File: src/rtl/key_conditioner.sv
// key_conditioner
//   Multi-channel front end for raw push-button / switch inputs. Each key is
//   passed through a 2-flop synchroniser, a counter-based debouncer, a
//   registered edge detector and an optional typematic auto-repeat FSM.
//   At most one press or repeat event is produced per key per clock.
//
// Parameters
//   N_KEYS       number of independent key channels
//   DB_CYCLES    consecutive stable synchronised samples needed to accept a change
//   REPEAT_DELAY cycles from a press pulse to the first repeat pulse
//   REPEAT_RATE  cycles between subsequent repeat pulses
//
// Ports
//   clk          system clock, all logic on posedge
//   rst          synchronous active-high reset
//   key_in       raw asynchronous key levels, 1 = pressed
//   repeat_en    per-key auto-repeat enable (register-driven, not synchronised)
//   key_level    debounced key state
//   key_press    1-cycle pulse on accepted 0->1
//   key_release  1-cycle pulse on accepted 1->0
//   key_repeat   1-cycle auto-repeat pulse
//   any_press    OR of key_press, aligned with key_press
module key_conditioner #(
  parameter int N_KEYS       = 4,
  parameter int DB_CYCLES    = 16,
  parameter int REPEAT_DELAY = 500,
  parameter int REPEAT_RATE  = 100
) (
  input  logic              clk,
  input  logic              rst,
  input  logic [N_KEYS-1:0] key_in,
  input  logic [N_KEYS-1:0] repeat_en,
  output logic [N_KEYS-1:0] key_level,
  output logic [N_KEYS-1:0] key_press,
  output logic [N_KEYS-1:0] key_release,
  output logic [N_KEYS-1:0] key_repeat,
  output logic              any_press
);

  // Debounce counter holds 0 .. DB_CYCLES-1; repeat counter holds
  // 0 .. max(REPEAT_DELAY, REPEAT_RATE)-1.
  localparam int DW   = (DB_CYCLES > 1) ? $clog2(DB_CYCLES) : 1;
  localparam int RMAX = (REPEAT_DELAY > REPEAT_RATE) ? REPEAT_DELAY : REPEAT_RATE;
  localparam int RW   = $clog2(RMAX);

  localparam logic [DW-1:0] DB_LAST    = DW'(DB_CYCLES - 1);
  localparam logic [RW-1:0] DELAY_LAST = RW'(REPEAT_DELAY - 1);
  localparam logic [RW-1:0] RATE_LAST  = RW'(REPEAT_RATE - 1);

  localparam logic [1:0] ST_IDLE  = 2'd0;
  localparam logic [1:0] ST_DELAY = 2'd1;
  localparam logic [1:0] ST_RATE  = 2'd2;

  logic [N_KEYS-1:0] sync_p0;
  logic [N_KEYS-1:0] sync_p1;
  logic [N_KEYS-1:0] lvl_p2;
  logic [N_KEYS-1:0] press_cond;
  logic [N_KEYS-1:0] release_cond;

  // The internal debounced level leads key_level by one cycle, so comparing
  // the two gives the edge one cycle ahead and lets the pulse be registered
  // into the same cycle key_level shows the new value.
  assign press_cond   = lvl_p2 & ~key_level;
  assign release_cond = ~lvl_p2 & key_level;

  // ---- stage p0/p1: synchroniser; output stage: level and edge pulses ----
  always_ff @(posedge clk) begin
    if (rst) begin
      sync_p0     <= '0;
      sync_p1     <= '0;
      key_level   <= '0;
      key_press   <= '0;
      key_release <= '0;
      any_press   <= 1'b0;
    end else begin
      sync_p0     <= key_in;
      sync_p1     <= sync_p0;
      key_level   <= lvl_p2;
      key_press   <= press_cond;
      key_release <= release_cond;
      any_press   <= |press_cond;
    end
  end

  for (genvar k = 0; k < N_KEYS; k++) begin : g_key
    logic [DW-1:0] dcnt;
    logic [RW-1:0] rcnt;
    logic [1:0]    state;
    logic          lvl;
    logic          rep;

    assign lvl_p2[k]     = lvl;
    assign key_repeat[k] = rep;

    // ---- stage p2: debounce, a change is accepted after DB_CYCLES
    // consecutive samples that disagree with the current level ----
    always_ff @(posedge clk) begin
      if (rst) begin
        dcnt <= '0;
        lvl  <= 1'b0;
      end else if (sync_p1[k] == lvl) begin
        dcnt <= '0;
      end else if (dcnt == DB_LAST) begin
        lvl  <= sync_p1[k];
        dcnt <= '0;
      end else begin
        dcnt <= dcnt + 1'b1;
      end
    end

    // ---- output stage: auto-repeat FSM ----
    // Leaving DELAY/RATE is checked before the due test, so a release
    // accepted in the cycle a repeat is due suppresses that repeat.
    always_ff @(posedge clk) begin
      if (rst) begin
        state <= ST_IDLE;
        rcnt  <= '0;
        rep   <= 1'b0;
      end else begin
        rep <= 1'b0;
        case (state)
          ST_IDLE: begin
            if (press_cond[k] && repeat_en[k]) begin
              state <= ST_DELAY;
              rcnt  <= '0;
            end
          end
          ST_DELAY, ST_RATE: begin
            if (!lvl || !repeat_en[k]) begin
              state <= ST_IDLE;
              rcnt  <= '0;
            end else if (rcnt == ((state == ST_DELAY) ? DELAY_LAST : RATE_LAST)) begin
              rep   <= 1'b1;
              rcnt  <= '0;
              state <= ST_RATE;
            end else begin
              rcnt <= rcnt + 1'b1;
            end
          end
          default: begin
            state <= ST_IDLE;
            rcnt  <= '0;
          end
        endcase
      end
    end
  end

endmodule

File: config.mk
export PLATFORM = asap7
export DESIGN_NAME = key_conditioner
export DESIGN_NICKNAME = d
export VERILOG_FILES = /design/src/rtl/key_conditioner.sv
export SDC_FILE = /design/constraint.sdc
export NUM_CORES = 1
export LEC_CHECK = 0
export BUFFER_PORTS_ARGS = -buffer_cell BUFx2_ASAP7_75t_R
export CAP_MARGIN = 10
export CORE_UTILIZATION = 40
export CORNER = BC
export DETAILED_ROUTE_END_ITERATION = 6
export PLACE_DENSITY = 0.6
export SLEW_MARGIN = 10
export SYNTH_ARGS = -nofsm -noshare
export SYNTH_HDL_FRONTEND = slang
export SYNTH_SLANG_ARGS = --single-unit
File: constraint.sdc
# times in ps, capacitances in fF
create_clock -name clk -period 280 [get_ports clk]
set_input_delay 14 -clock clk [delete_from_list [all_inputs] [get_ports clk]]
set_output_delay 14 -clock clk [all_outputs]
set_load 5 [all_outputs]
File: asap7_excerpts/config.mk
# Excerpt of asap7/config.mk
# The design's config.mk overrides what is set with ?=.
export DONT_USE_CELLS          = *x1p*_ASAP7* *xp*_ASAP7*
export DONT_USE_CELLS          += SDF* ICG*
export MIN_ROUTING_LAYER       ?= M2
export MIN_CLK_ROUTING_LAYER   ?= M4
export MAX_ROUTING_LAYER       ?= M7
File: asap7_excerpts/tech.lef
# Excerpt of asap7/lef/asap7_tech_1x_201209.lef
LAYER M1
  TYPE ROUTING ;
  DIRECTION VERTICAL ;
  PITCH 0.036 ;
  WIDTH 0.018 ;
END M1
LAYER M2
  TYPE ROUTING ;
  DIRECTION HORIZONTAL ;
  WIDTH 0.018 ;
  PITCH 0.045 0.036 ;
END M2
LAYER M3
  TYPE ROUTING ;
  DIRECTION VERTICAL ;
  PITCH 0.036 ;
  WIDTH 0.018 ;
END M3
LAYER M4
  TYPE ROUTING ;
  DIRECTION HORIZONTAL ;
  PITCH 0.048 ;
  WIDTH 0.024 ;
END M4
LAYER M5
  TYPE ROUTING ;
  DIRECTION VERTICAL ;
  PITCH 0.048 ;
  WIDTH 0.024 ;
END M5
LAYER M6
  TYPE ROUTING ;
  DIRECTION HORIZONTAL ;
  PITCH 0.064 ;
  WIDTH 0.032 ;
END M6
LAYER M7
  TYPE ROUTING ;
  DIRECTION VERTICAL ;
  PITCH 0.064 ;
  WIDTH 0.032 ;
  TYPE ROUTING ;
  DIRECTION VERTICAL ;
END M7
# Excerpt of asap7/lef/asap7sc7p5t_28_R_1x_220121a.lef
SITE asap7sc7p5t
  CLASS CORE ;
  SIZE 0.054 BY 0.270 ;
END asap7sc7p5t
File: asap7_excerpts/setRC.tcl
# Excerpt of asap7/setRC.tcl
# kohm/um and fF/um, for estimates until the routed wires are extracted.
set_layer_rc -layer M2 -resistance 4.62311E-02 -capacitance 1.84542E-01
set_layer_rc -layer M3 -resistance 3.63251E-02 -capacitance 1.53955E-01
set_layer_rc -layer M4 -resistance 2.03083E-02 -capacitance 1.89434E-01
set_layer_rc -layer M5 -resistance 1.93005E-02 -capacitance 1.71593E-01
set_layer_rc -layer M6 -resistance 1.18619E-02 -capacitance 1.76146E-01
set_layer_rc -layer M7 -resistance 1.25311E-02 -capacitance 1.47030E-01
set_wire_rc -signal -resistance 3.23151E-02 -capacitance 1.73323E-01
set_wire_rc -clock -resistance 5.13971E-02 -capacitance 1.44549E-01
File: asap7_excerpts/cells.lib
/* Excerpt of the cell library that the flow read, with its values unchanged. It holds, for a
   selection of cell families, the type with the most instances after synthesis of run 1. It also
   covers part of the worst setup path after layout of run 1. Some of that path's arcs have their
   delay table, in full. Further tables are examples, with their first few index points only. All
   files have the units and conditions of the first. Everything else is left out. */
/* asap7/lib/NLDM/asap7sc7p5t_INVBUF_RVT_FF_nldm_220122.lib.gz */
library (asap7sc7p5t_INVBUF_RVT_FF_nldm_211120) {
  delay_model : table_lookup;
  capacitive_load_unit (1,ff);
  leakage_power_unit : "1pW";
  time_unit : "1ps";
  voltage_unit : "1V";
  nom_temperature : 0;
  nom_voltage : 0.77;
  operating_conditions (PVT_0P77V_0C) {
    process : 1;
    temperature : 0;
    voltage : 0.77;
  }
  cell (INVx1_ASAP7_75t_R) {
    area : 0.04374;
    leakage_power () {
      value : 32.6162;
    }
    pin (Y) {
      direction : output;
      function : "!A";
    }
    pin (A) {
      direction : input;
      capacitance : 0.683716;
    }
  }
}
/* asap7/lib/NLDM/asap7sc7p5t_SIMPLE_RVT_FF_nldm_211120.lib.gz */
library (asap7sc7p5t_SIMPLE_RVT_FF_nldm_250407) {
  lu_table_template (delay_template_7x7) {
    variable_1 : input_net_transition;
    variable_2 : total_output_net_capacitance;
  }
  power_lut_template (power_template_7x7) {
    variable_1 : input_transition_time;
    variable_2 : total_output_net_capacitance;
  }
  cell (AND3x1_ASAP7_75t_R) {
    area : 0.08748;
    cell_leakage_power : 64.4823;
    leakage_power () {
      value : 64.4823;
    }
    pin (Y) {
      direction : output;
      function : "(A * B * C)";
      internal_power () {
        related_pin : "C";
        rise_power (power_template_7x7) {
          index_1 ("5, 10");
          index_2 ("0.72, 1.44");
          values ( \
            "0.362125, 0.371959", \
            "0.351447, 0.361175" \
          );
        }
      }
    }
    pin (A) {
      direction : input;
      capacitance : 0.653322;
    }
    pin (B) {
      direction : input;
      capacitance : 0.612447;
    }
    pin (C) {
      direction : input;
      capacitance : 0.645417;
    }
  }
  cell (OR4x1_ASAP7_75t_R) {
    area : 0.10206;
    pin (Y) {
      direction : output;
      function : "(A) + (B) + (C) + (D)";
      timing () {
        related_pin : "C";
        timing_sense : positive_unate;
        timing_type : combinational;
        cell_fall (delay_template_7x7) {
          index_1 ("5, 10, 20, 40, 80, 160, 320");
          index_2 ("0.72, 1.44, 2.88, 5.76, 11.52, 23.04, 46.08");
          values ( \
            "25.011, 27.8934, 32.5978, 40.5182, 54.6336, 81.568, 134.871", \
            "25.9044, 28.7735, 33.4832, 41.4054, 55.5268, 82.4623, 135.765", \
            "27.6714, 30.5369, 35.2469, 43.1719, 57.2928, 84.2386, 137.544", \
            "30.6466, 33.6204, 38.3894, 46.3987, 60.5524, 87.5018, 140.802", \
            "35.292, 38.3431, 43.2666, 51.441, 65.8672, 92.9728, 146.29", \
            "43.4682, 46.7068, 51.8352, 60.2463, 74.8031, 102.075, 155.58", \
            "58.0273, 61.5575, 67.1063, 75.9418, 90.8791, 118.162, 171.656" \
          );
        }
      }
    }
    pin (A) {
      direction : input;
      capacitance : 0.65693;
    }
    pin (B) {
      direction : input;
      capacitance : 0.613645;
    }
    pin (C) {
      direction : input;
      capacitance : 0.612334;
    }
    pin (D) {
      direction : input;
      capacitance : 0.630443;
    }
  }
}
/* asap7/lib/NLDM/asap7sc7p5t_SEQ_RVT_FF_nldm_220123.lib */
library (asap7sc7p5t_SEQ_RVT_FF_nldm_220123) {
  lu_table_template (delay_template_7x7) {
    variable_1 : input_net_transition;
    variable_2 : total_output_net_capacitance;
  }
  power_lut_template (passive_power_template_7x1) {
    variable_1 : input_transition_time;
  }
  cell (DFFHQNx1_ASAP7_75t_R) {
    area : 0.2916;
    leakage_power () {
      value : 150.698;
    }
    pin (QN) {
      direction : output;
      function : "IQN";
      timing () {
        related_pin : "CLK";
        timing_sense : non_unate;
        timing_type : rising_edge;
        cell_fall (delay_template_7x7) {
          index_1 ("5, 10, 20, 40, 80, 160, 320");
          index_2 ("0.72, 1.44, 2.88, 5.76, 11.52, 23.04, 46.08");
          values ( \
            "32.221, 35.789, 41.5655, 50.4255, 65.2031, 92.4605, 145.878", \
            "33.746, 37.3171, 43.095, 51.954, 66.7169, 93.9906, 147.409", \
            "36.461, 40.0331, 45.8049, 54.6668, 69.46, 96.7046, 150.123", \
            "40.3932, 43.9543, 49.7248, 58.5865, 73.3693, 100.627, 154.045", \
            "45.564, 49.1282, 54.8955, 63.7651, 78.5317, 105.809, 159.231", \
            "52.3004, 55.8437, 61.6145, 70.4879, 85.2735, 112.537, 165.966", \
            "60.604, 64.1543, 69.9242, 78.7897, 93.5819, 120.861, 174.31" \
          );
        }
      }
    }
    pin (CLK) {
      direction : input;
      capacitance : 0.52201;
      internal_power () {
        when : "(!D * !QN)";
        fall_power (passive_power_template_7x1) {
          index_1 ("5, 10, 20");
          values ( \
            "0.729938, 0.724046, 0.718802" \
          );
        }
      }
    }
    pin (D) {
      direction : input;
      capacitance : 0.62135;
    }
    ff (IQN,IQNN) {
      clocked_on : "CLK";
      next_state : "!D";
    }
  }
}
Use of the excerpt's cells after synthesis of run 1
cells by type
  cell type                      number  area (µm²)
  DFFHQNx1                       89      25.952
  INVx1                          39      1.706
  AND3x1                         35      3.062
  OR4x1                          16      1.633
  types not in the excerpt (32)  232     25.428
  all cells                      411     57.781

Cell delays on the worst setup path of the routed design of run 1
Loads are pin plus wire capacitance. Wire resistance can move a delay away from a plain table lookup.

start of the path
  path type = register -> register
  launch clock arrival = 47.6 ps

arc by arc
  cell type  pins       edges         input wire delay (ps)  input transition (ps)  load (fF)  arc delay (ps)
  DFFHQNx1   CLK to QN  rise to fall  0.0                    19.6                   8.37       61.1
  AND2x4     B to Y     fall to fall  0.3                    52.7                   0.60       23.0
  OA31x2     B1 to Y    fall to fall  0.0                    6.0                    7.42       28.7
  OR4x1      C to Y     fall to fall  0.9                    25.7                   2.95       36.3
  XOR2x2     B to Y     fall to rise  0.2                    22.1                   1.12       28.2
  AND2x4     B to Y     rise to rise  0.0                    8.4                    0.66       13.1

end of the path
  data arrival time = 239.5 ps
  required time = 320.5 ps
  path slack = 81.0 ps

==> results by group, run 1 <==
Drt
  • Initial DRC count: 96
  • Via-to-Cell Ratio: 6.35
  • Via count: approximately 3400
  • DRC viols: 0
  • Detailed Routing Iterations Pass 1: 3
  • DR WL/cell: between 1 and 1.5 µm
  • Drt total wl: 797 µm
  • Number of routed nets with antenna violations: 0

Timing
  • Hold WS: 7.37 ps
  • Slew headroom: 81.8%
  • Worst Tran Pin Value: about 58 ps
  • Final Hold Viols: 0
  • RSZ-0062 raised after global routing: no
  • # setup viols final: 0
  • Setup slack after layout: 81.0 ps
  • Fmax: 5020 MHz
  • Tmin final: between 150 and 200 ps
  • Max-slew violations: 0
  • Final period util: 71.1%
  • Total negative slack: 0 ps
  • Final Skew: approximately 3.3 ps

Worst setup path
  • Worst-path maximum fanout: 9
  • Startpoint type of the worst setup path: flop
  • Crit. End Element: flop
  • Critical path required time: 320 ps
  • Worst EP arrival: 240 ps
  • Setup CP Type: flop to flop

Yosys
  • Post-synth top area share: 44.9%
  • Ranking of synthesized cells by area: DFFHQNx1 (45%), XOR2x2 (5.6%), AND3x1 (5.3%)
  • Fraction of registers with async set/reset: 0%
  • Syn Std Cell Area: 57.8 µm²
  • Warnings from Yosys: 1
  • Post-Synthesis Cells: 411
  • Cell type with the largest total area after synthesis: DFFHQNx1
  • Syn Nets: 421
  • Synthesized flop and latch total: 89
  • Most common cell in the netlist: DFFHQNx1
  • Seq/Total Area, Yosys: 44.9%
  • Syn avg cell area: 0.141 µm²
  • Yosys cell types: 36
  • Commonest cells post-synth: DFFHQNx1 (89), INVx1 (39), AND3x1 (35), NAND2x1 (33), OR3x1 (27)
  • Post-synth top flop: DFFHQNx1

Power
  • Seq pwr share: 56.0%
  • Combinational share of power: under 10%
  • Leakage: 39.9 nW
  • Switching Fraction: 20.2%
  • Max VDD drop: 2.98 mV
  • Clock Power Share: 40.9%
  • Pwr dens: 13400 nW/µm²
  • P_int: between 0.6 and 0.7 mW
  • Psw: around 0.17 mW

Clock tree
  • Worst-Skew Late Latency: a little under 50 ps
  • CTS root buffer: BUFx4
  • Clock sinks: ~90
  • CTS tree: built
  • Number of buffers created by CTS: 9
  • CTS Buffer Depth: 2
  • H-Tree Depth: 3
  • Reg clk slew, reported paths: 20 ps

Floorplanning
  • Die area: 197 µm²
  • # rows: 44
  • Initial Util: 40.6%
  • Die X: approximately 14 µm
  • I/O Pins: 27
  • Chip height: between 10 and 15 µm
  • Core area: roughly 140 µm²

Run status
  • Outcome: completed

Placement
  • Post-DP Area: 60.7 µm²
  • Detailed-placement wirelength estimate: 553 µm
  • Setup WS pre-CTS: 78.6 ps
  • Gpl congestion: ~0.52
  • Port Buf Inserts: 26

Hold path
  • Hold Crit Class: input port to flop

Final layout
  • # fillers: just under 700
  • Layout area overhead: 10.8%
  • Share of cells above drive strength 1: 35.8%
  • Final Net Count: 456
  • Core Util, Final: approximately 45%
  • ANT cells: 0
  • Final Instance Area: about 64 µm²

Global route
  • Number of global-route vias before repair: between 3000 and 4000
  • Total GRT Usage: 5.39%
  • Pin count of the biggest net entering global routing: 20
  • GR Overflow Total: 0
  • First-pass GRT wire length: 1390 µm

Job
  • Max_cap viols: 0
## path summary, 6_finish.rpt
check | start | to | slack [ps] | cells after the start
worst max-delay path | g_key[1].state[0] | g_key[1].rcnt[4] | 81 | 5
worst min-delay path | repeat_en[2] | g_key[2].rep | 7 | 4
worst max register to register | g_key[1].state[0] | g_key[1].rcnt[4] | 81 | 5
worst min register to register | sync_p0[1] | sync_p1[1] | 31 | 1
## worst max-delay path, cell delays in order, from the launching register on
cell	delay, ps
DFFHQNx1	61
AND2x4	23
OA31x2	29
OR4x1	36
XOR2x2	28
AND2x4	13
## logic make-up after synthesis
kind of cell,Yosys count,share of synthesized area (%)
buf+inv,61,6.08
simple gates,197,33.4
xor+xnor,22,6.16
flops,89,44.9
compound gates,42,9.49
## cell usage in the layout (no fill, tap or decap), types with 6 or more instances in the layout
cell and count:
INVx1 39, AND3x2 17, OR2x2 9, OR3x1 27, AND2x4 8, OA211x2 6
BUFx4 9, DFFHQNx1 89, NAND2x1 33, AND2x2 19, AND3x1 35, NOR2x1 11
OAI21x1 14, XOR2x2 20, BUFx2 46, OR5x1 10, OR4x1 16
## registers in the layout, indices dropped and copies added, names as in the netlist
register and cells:
g_key.rcnt 36, g_key.lvl 4, sync_p0 4, key_level 4, g_key.dcnt 16, g_key.rep 4
key_release 4, sync_p1 4, any_press 1, key_press 4, g_key.state 8
## what timing repair did
item	in CTS	in global routing
hold endpoints to repair	25	0
resized for setup	0	0
setup buffers	0	0
hold buffers	17	0
## cell type report
class                   instances  area, µm²  area share (%)
flip-flops and latches         89       26.0            40.5
multi-input cells             261       28.3            44.2
well taps                      88       2.57            4.01
inverters                      40       1.76            2.76
repair buffers                 45       3.31            5.17
clock buffers                  15       2.13            3.32
## metal layers
| metal | GRT usage [%] | wire length [µm] | vias to the layer above | part of all wire (%) |
|---|---|---|---|---|
| M7 | 0 | 0 | - | 0 |
| M6 | 0 | 0 | 0 | 0 |
| M5 | 1.66 | 15 | 0 | 1.9 |
| M4 | 2.38 | 47 | 20 | 5.9 |
| M3 | 10.5 | 388 | 119 | 49 |
| M2 | 11.8 | 346 | 1816 | 43 |
| M1 | - | - | 1460 | - |
## power by group through the flow
stage / Sequential, mW / Combinational (mW) / Clock (mW)
CTS: 0.480 / 0.0265 / 0.360
detailed placement: 0.499 / 0.0213 / 0
floorplan: 0.499 / 0.0184 / 0
global route: 0.480 / 0.0277 / 0.371
finish: 0.480 / 0.0261 / 0.351
global placement: 0.499 / 0.0212 / 0
## through the flow
step | total power [mW] | std cells
2_1_floorplan | 0.517 | 411
3_3_place_gp | 0.520 | 506
3_5_place_dp | 0.521 | 506
4_1_cts | 0.867 | 538
5_1_grt | 0.878 | 538
6_report | 0.857 | 538
No activity file was read; power rests on OpenSTA's default activity.
==> run 2: changes to the inputs <==
Settings changed: PLACE_DENSITY 0.6 to 0.63.
Clock period 280 ps to 170 ps, I/O delays scaled along.
==> run 2 against run 1 <==
  * The run now ends with negative setup slack unresolved
  * Worst hold slack got worse by 4.6 ps
  * Worst setup slack got worse by 88 ps
  * Wire length increased by 16%
  * Via count increased by 12%
  * Fmax increased by 12%
  * Clock power increased by 58%
  * Clock skew decreased by 0.37 ps
  * Critical endpoint unchanged
  * Largest power group unchanged
==> results by group, run 2 (synthesis results as in run 1) <==
Run status
  • Outcome: complete, but fails checks
  • Failing checks: negative setup slack

Clock tree
  • CTS Buffer Depth: 2 (unchanged)
  • CTS tree: built
  • Reg clk slew, reported paths: 19 ps (about the same)
  • Number of buffers created by CTS: 9 (unchanged)
  • H-Tree Depth: 3 (unchanged)
  • CTS root buffer: BUFx4
  • Clock sinks: 89 (unchanged)
  • Worst-Skew Late Latency: 48 ps (about the same)

Final layout
  • ANT cells: 0 (unchanged)
  • Largest regs: g_key.rcnt: 36 flops, g_key.dcnt: 16 flops, g_key.state: 8 flops
  • Final Net Count: 536 (+18%)
  • Commonest non-fill, non-tap cell in the layout: DFFHQNx1
  • Share of cells above drive strength 1: 47.9% (+12 points)
  • Most flop-heavy register: g_key.rcnt
  • Largest register FFs: 36 (unchanged)
  • Most frequent cells in the layout: DFFHQNx1 (86), BUFx3 (71), BUFx2 (46)
  • Layout area overhead: 23.9%
  • Final cell count without fillers: 618 (+15%)

Drt
  • Number of routed nets with antenna violations: 0 (unchanged)
  • M2 WL: 387 µm (+12%)
  • Via count: 3823 (+12%)
  • DRC viols: 0 (unchanged)
  • M4 wire len: 63 µm (+34%)
  • Detailed Routing Iterations Pass 1: 4 (+1)
  • Initial DRC count: 47 (-51%)
  • Drt total wl: 926 µm (+16%)
  • M3 wire len: 456 µm (+18%)
  • DR WL/cell: 1.50 µm (+1.1%)
  • Via-to-Cell Ratio: 6.19 (-2.5%)

Timing
  • Tmin final: 177 ps (-22.0 ps)
  • Final Hold Viols: 0 (unchanged)
  • Final Skew: 2.96 ps (-0.373 ps)
  • Max-slew violations: 0 (unchanged)
  • Setup slack after layout: -7.07 ps (-88.0 ps)
  • Worst Tran Pin Value: 43.7 ps (-14.5 ps)
  • Final period util: 104% (+33 points)
  • RSZ-0062 raised after global routing: yes
  • # setup viols final: 13 (+13)
  • Fmax: 5650 MHz (+12%)
  • Slew headroom: 86.3% (+4.5 points)

Worst setup path
  • Startpoint type of the worst setup path: flop
  • Worst EP arrival: 217 ps (-22 ps)
  • Worst-path maximum fanout: 8 (-1)
  • Crit. End Element: flop
  • Critical path required time: 210 ps (-110 ps)
  • Setup CP Type: flop to flop

Power
  • Total Power: 1.39 mW (+62%)
  • Leakage: 52.4 nW (+31%)
  • Pwr dens: 19400 nW/µm² (+45%)
  • Max VDD drop: 4.27 mV (+43%)

Placement
  • # placed instances: 573 (+13%)
  • Gpl congestion: 0.509 (-2.5%)
  • Port Buf Inserts: 26 (unchanged)
  • Detailed-placement wirelength estimate: 653 µm (+18%)

Global route
  • Pin count of the biggest net entering global routing: 16 (-20%)
  • GR Overflow Total: 0 (unchanged)
  • First-pass GRT wire length: 1540 µm (+10%)
  • Number of global-route vias before repair: 3656 (+11%)
  • Total GRT Usage: 5.97% (+0.58 points)

Floorplanning
  • Chip height: 14.0 µm (unchanged)
  • Core area: 142 µm² (unchanged)
  • Initial Util: 40.6% (unchanged)
  • I/O Pins: 27 (unchanged)
  • Die X: 14.0 µm (unchanged)
  • Die area: 197 µm² (unchanged)
  • # rows: 44 (unchanged)

Hold path
  • Hold Crit Class: input port to flop

Job
  • Max_cap viols: 0 (unchanged)
==> run 2: cell count changes in the layout (fill, tap and decap cells not counted), moves of 2 or more <==
cell,before,now
BUFx4f,1,3
DFFHQNx2,0,3
BUFx6f,0,6
DFFHQNx1,89,86
AO22x1,3,0
INVx2,1,6
INVx1,39,33
AO22x2,1,7
BUFx3,2,71
==> run 2: power breakdown <==
group / switching, mW / total [mW] / internal (mW)
Combinational: 0.0244 / 0.0478 / 0.0234
Sequential: 0.00333 / 0.791 / 0.788
Clock: 0.260 / 0.553 / 0.294
==> run 2: final timing paths <==
kind | cells past startpoint | slack, ps | end | start
max | 5 | -7 | g_key[1].rcnt[4] | g_key[1].state[0]
min | 4 | 3 | key_press[0] | rst
max reg2reg | 5 | -7 | g_key[1].rcnt[4] | g_key[1].state[0]
min reg2reg | 1 | 32 | sync_p1[0] | sync_p0[0]
==> run 2: what timing repair did <==
item	CTS	global route
endpoints found under the setup margin	37	38
hold buffers	18	1
pin swaps	10	17
endpoints found under the hold margin	23	1
gates cloned	0	3
resized for setup	4	9
setup buffers	6	2
==> run 2: per-stage QoR <==
| stage | setup slack (ps) | hold slack (ps) | setup TNS (ps) | cell area [µm²] | utilization (%) |
|---|---|---|---|---|---|
| final | -7.07 | 2.77 | -33.5 | 71.6 | 50.3 |
| after global routing | -11.9 | 1.49 | -110 | 71.6 | 50.3 |
| after CTS | -10.2 | 0.321 | -118 | 70.8 | 49.7 |
| after detailed placement | -11.9 | 22.3 | -321 | 66.8 | 46.9 |
| after global placement | -9.68 | 22.2 | -260 | 66.8 | 46.9 |
| after floorplan | -16.3 | 10.7 | -55.6 | 57.9 | - |
==> run 2: layout make-up <==
type	count	area [µm²]
sequential	89	26.0
clock buffer	15	2.01
inverter	40	1.87
timing repair buffer	122	10.4
fill	671	70.8
tap	88	2.57
multi-input combinational	264	28.8
==> run 2: layer usage <==
metal / track usage, % / vias to the layer above / share of wire (%)
M1: - / 1629 / -
M2: 12.6 / 2042 / 42
M3: 12.0 / 131 / 49
M4: 2.62 / 21 / 6.8
M5: 1.91 / 0 / 1.9
M6: 0 / 0 / 0
M7: 0 / - / 0
==> run 2: worst max-delay path, stage by stage, from the launching register on <==
cell	delay (ps)
DFFHQNx2	49
AND2x4	17
OA31x2	27
OR4x1	34
XOR2x2	28
AND2x4	13
==> run 3: changes to the inputs <==
Settings changed: CORE_UTILIZATION 40 to 55, PLACE_DENSITY 0.63 to 0.8.
==> run 3 against run 2 <==
  * The run still ends with negative setup slack unresolved
  * Clock-buffer cell count shrank 3
  * Via count increased by 0.86%
  * Sequential power is essentially flat
  * Largest power group unchanged
  * Highest routed layer unchanged
==> results by group, run 3 (synthesis results as in run 1) <==
Drt
  • DR WL/cell: 1.51 µm (+0.88%)
  • Via-to-Cell Ratio: 6.38 (+3.2%)
  • M4 wire len: 72 µm (+14%)
  • Via count: 3856 (+0.86%)
  • Number of routed nets with antenna violations: 0 (unchanged)
  • DRC viols: 0 (unchanged)
  • Detailed Routing Iterations Pass 1: 3 (-1)
  • Drt total wl: 913 µm (-1.4%)
  • M3 wire len: 457 µm (+0.22%)
  • Initial DRC count: 128 (+170%)
  • M2 WL: 367 µm (-5.2%)

Final layout
  • Largest regs: g_key.rcnt: 36 flops, g_key.dcnt: 16 flops, g_key.state: 8 flops
  • Final Net Count: 535 (-0.19%)
  • Final cell count without fillers: 604 (-2.3%)
  • Layout area overhead: 21.9%
  • Commonest non-fill, non-tap cell in the layout: DFFHQNx1
  • # fillers: 461 (-31%)
  • Share of cells above drive strength 1: 47.7% (-0.19 points)
  • ANT cells: 0 (unchanged)
  • Largest register FFs: 36 (unchanged)
  • Most frequent cells in the layout: DFFHQNx1 (86), BUFx3 (65), BUFx2 (60)
  • Most flop-heavy register: g_key.rcnt

Placement
  • Setup WS pre-CTS: -11.8 ps (+0.113 ps)
  • Port Buf Inserts: 26 (unchanged)
  • # placed instances: 552 (-3.7%)
  • Gpl congestion: 0.518 (+1.6%)
  • Detailed-placement wirelength estimate: 634 µm (-2.9%)

Global route
  • First-pass GRT wire length: 1530 µm (-0.59%)
  • Total GRT Usage: 7.71% (+1.7 points)
  • Number of global-route vias before repair: 3699 (+1.2%)
  • GR Overflow Total: 0 (unchanged)
  • Pin count of the biggest net entering global routing: 30 (+14)

Timing
  • Setup slack after layout: -10.0 ps (-2.96 ps)
  • Total negative slack: -151 ps (-118 ps)
  • Final period util: 106% (+1.7 points)
  • Max-slew violations: 0 (unchanged)
  • Final Hold Viols: 0 (unchanged)
  • # setup viols final: 28 (+15)
  • RSZ-0062 raised after global routing: yes
  • Slew headroom: 83.1% (-3.3 points)
  • Final Skew: 5.47 ps (+2.50 ps)
  • Fmax: 5550 MHz (-1.6%)
  • Worst Tran Pin Value: 54.2 ps (+10.5 ps)
  • Tmin final: 180 ps (+2.96 ps)

Power
  • Clock Power Share: 32.1% (-7.6 points)
  • Seq pwr share: 63.9% (+7.1 points)
  • P_int: 0.935 mW (-15%)
  • Psw: 0.303 mW (+5.5%)
  • Switching Fraction: 24.5% (+3.9 points)
  • Pwr dens: 17600 nW/µm² (-9.6%)
  • Combinational share of power: 4.0% (+0.6 points)
  • Total Power: 1.24 mW (-11%)
  • Max VDD drop: 6.00 mV (+41%)
  • Leakage: 51.3 nW (-2.1%)

Clock tree
  • H-Tree Depth: 3 (unchanged)
  • CTS Buffer Depth: 2 (unchanged)
  • CTS tree: built
  • Number of buffers created by CTS: 9 (unchanged)
  • Worst-Skew Late Latency: 49 ps (about the same)
  • Clock sinks: 89 (unchanged)
  • Reg clk slew, reported paths: 34 ps (+14 ps)
  • CTS root buffer: BUFx2

Floorplanning
  • Core area: 102 µm² (-28%)
  • I/O Pins: 27 (unchanged)
  • Initial Util: 56.7% (+16 points)
  • Die X: 12.2 µm (-13%)
  • Die area: 150 µm² (-24%)
  • # rows: 37 (-16%)
  • Chip height: 12.2 µm (-13%)

Worst setup path
  • Worst-path maximum fanout: 7 (-1)
  • Critical path's largest stage delay: 51 ps (+2 ps)
  • Cell Chain, Critical Path: AND2x4 -> OA31x2 -> OR4x1 -> XOR2x2 -> AND2x4
  • Slowest library cell on the worst path: DFFHQNx1
  • Worst reg2reg path startpoint: g_key[1].state[1]
  • Setup CP Type: flop to flop
  • Crit path buf inv count: 0 (unchanged)
  • Startpoint type of the worst setup path: flop
  • Worst-case reg-to-reg path depth: 5 (unchanged)
  • Stages on worst setup path: 5 (unchanged)
  • Crit. End Element: flop
  • Kind of cell adding the most delay to the critical path: simple AND/OR/NAND/NOR gates
  • Critical Path Start: g_key[1].state[1]
  • Cell mode on critical path: AND2x4
  • R2R Path End: g_key[1].rcnt[4]
  • R2R Setup Slk: -10 ps (-3 ps)
  • Critical path required time: 211 ps (about the same)
  • CP endpoint: g_key[1].rcnt[4]
  • Worst EP arrival: 221 ps (+4 ps)

Run status
  • Failing checks: negative setup slack
  • Outcome: complete, but fails checks

Job
  • Max_cap viols: 0 (unchanged)

Hold path
  • Hold Crit Class: input port to flop
[run 3: cell types whose count changed in the layout (fill, tap and decap cells not counted), sizes merged]
cell	delta
OA31	+1
INV	+4
AO22	-1
BUF	-4
[run 3: worst min path at each step]
stage,cells past startpoint,endpoint,from
after floorplan,1,sync_p0[0],key_in[0]
after global placement,2,sync_p0[2],key_in[2]
after detailed placement,2,sync_p0[2],key_in[2]
after CTS,4,key_level[0],rst
after global routing,5,sync_p0[1],key_in[1]
final,5,sync_p0[1],key_in[1]
[run 3: per-layer routing]
metal / global-route usage [%] / vias to the layer above / part of all wire [%]
M7: 0 / - / 0
M6: 0 / 0 / 0
M5: 2.52 / 0 / 1.8
M4: 2.57 / 17 / 7.9
M3: 15.7 / 155 / 50
M2: 16.8 / 2056 / 40
M1: - / 1628 / -
[run 3: worst reg2reg max path: stages (launching register included)]
cell and delay, ps:
DFFHQNx1 51, AND2x4 21, OA31x2 26, OR4x1 35, XOR2x2 28, AND2x4 13
[run 3: per-stage QoR]
step                util, %  hold slack, ps  area [µm²]
global placement       64.5            22.4        65.8
finish                 69.1            3.73        70.5
CTS                    68.2           0.811        69.5
global route           69.1           0.801        70.5
detailed placement     64.5            22.4        65.8
floorplan                 -            10.7        57.9
[run 3: repair_timing]
| item | 4_1_cts | 5_1_grt |
|---|---|---|
| pin swaps | 8 | 11 |
| hold buffers | 21 | 3 |
| resized for setup | 3 | 7 |
| endpoints found under the hold margin | 27 | 3 |
| setup buffers | 7 | 3 |
| setup endpoints to repair | 38 | 39 |
| gates cloned | 1 | 2 |
[run 3: power by group through the flow]
stage	registers, mW	logic (mW)	clock network (mW)
floorplan	0.822	0.0303	0
finish	0.791	0.0494	0.397
global route	0.792	0.0517	0.426
detailed placement	0.822	0.0353	0
CTS	0.791	0.0467	0.403
global placement	0.822	0.0349	0
[run 3: cell type report]
class / instances / area (µm²) / area share (%)
Clock buffer: 12 / 0.962 / 1.37
Timing Repair Buffer: 121 / 10.2 / 14.5
Clock inverter: 4 / 0.335 / 0.476
Sequential cell: 89 / 26.0 / 36.9
Multi-Input combinational cell: 264 / 28.9 / 41.1
Inverter: 40 / 1.87 / 2.65
Tap cell: 74 / 2.16 / 3.06
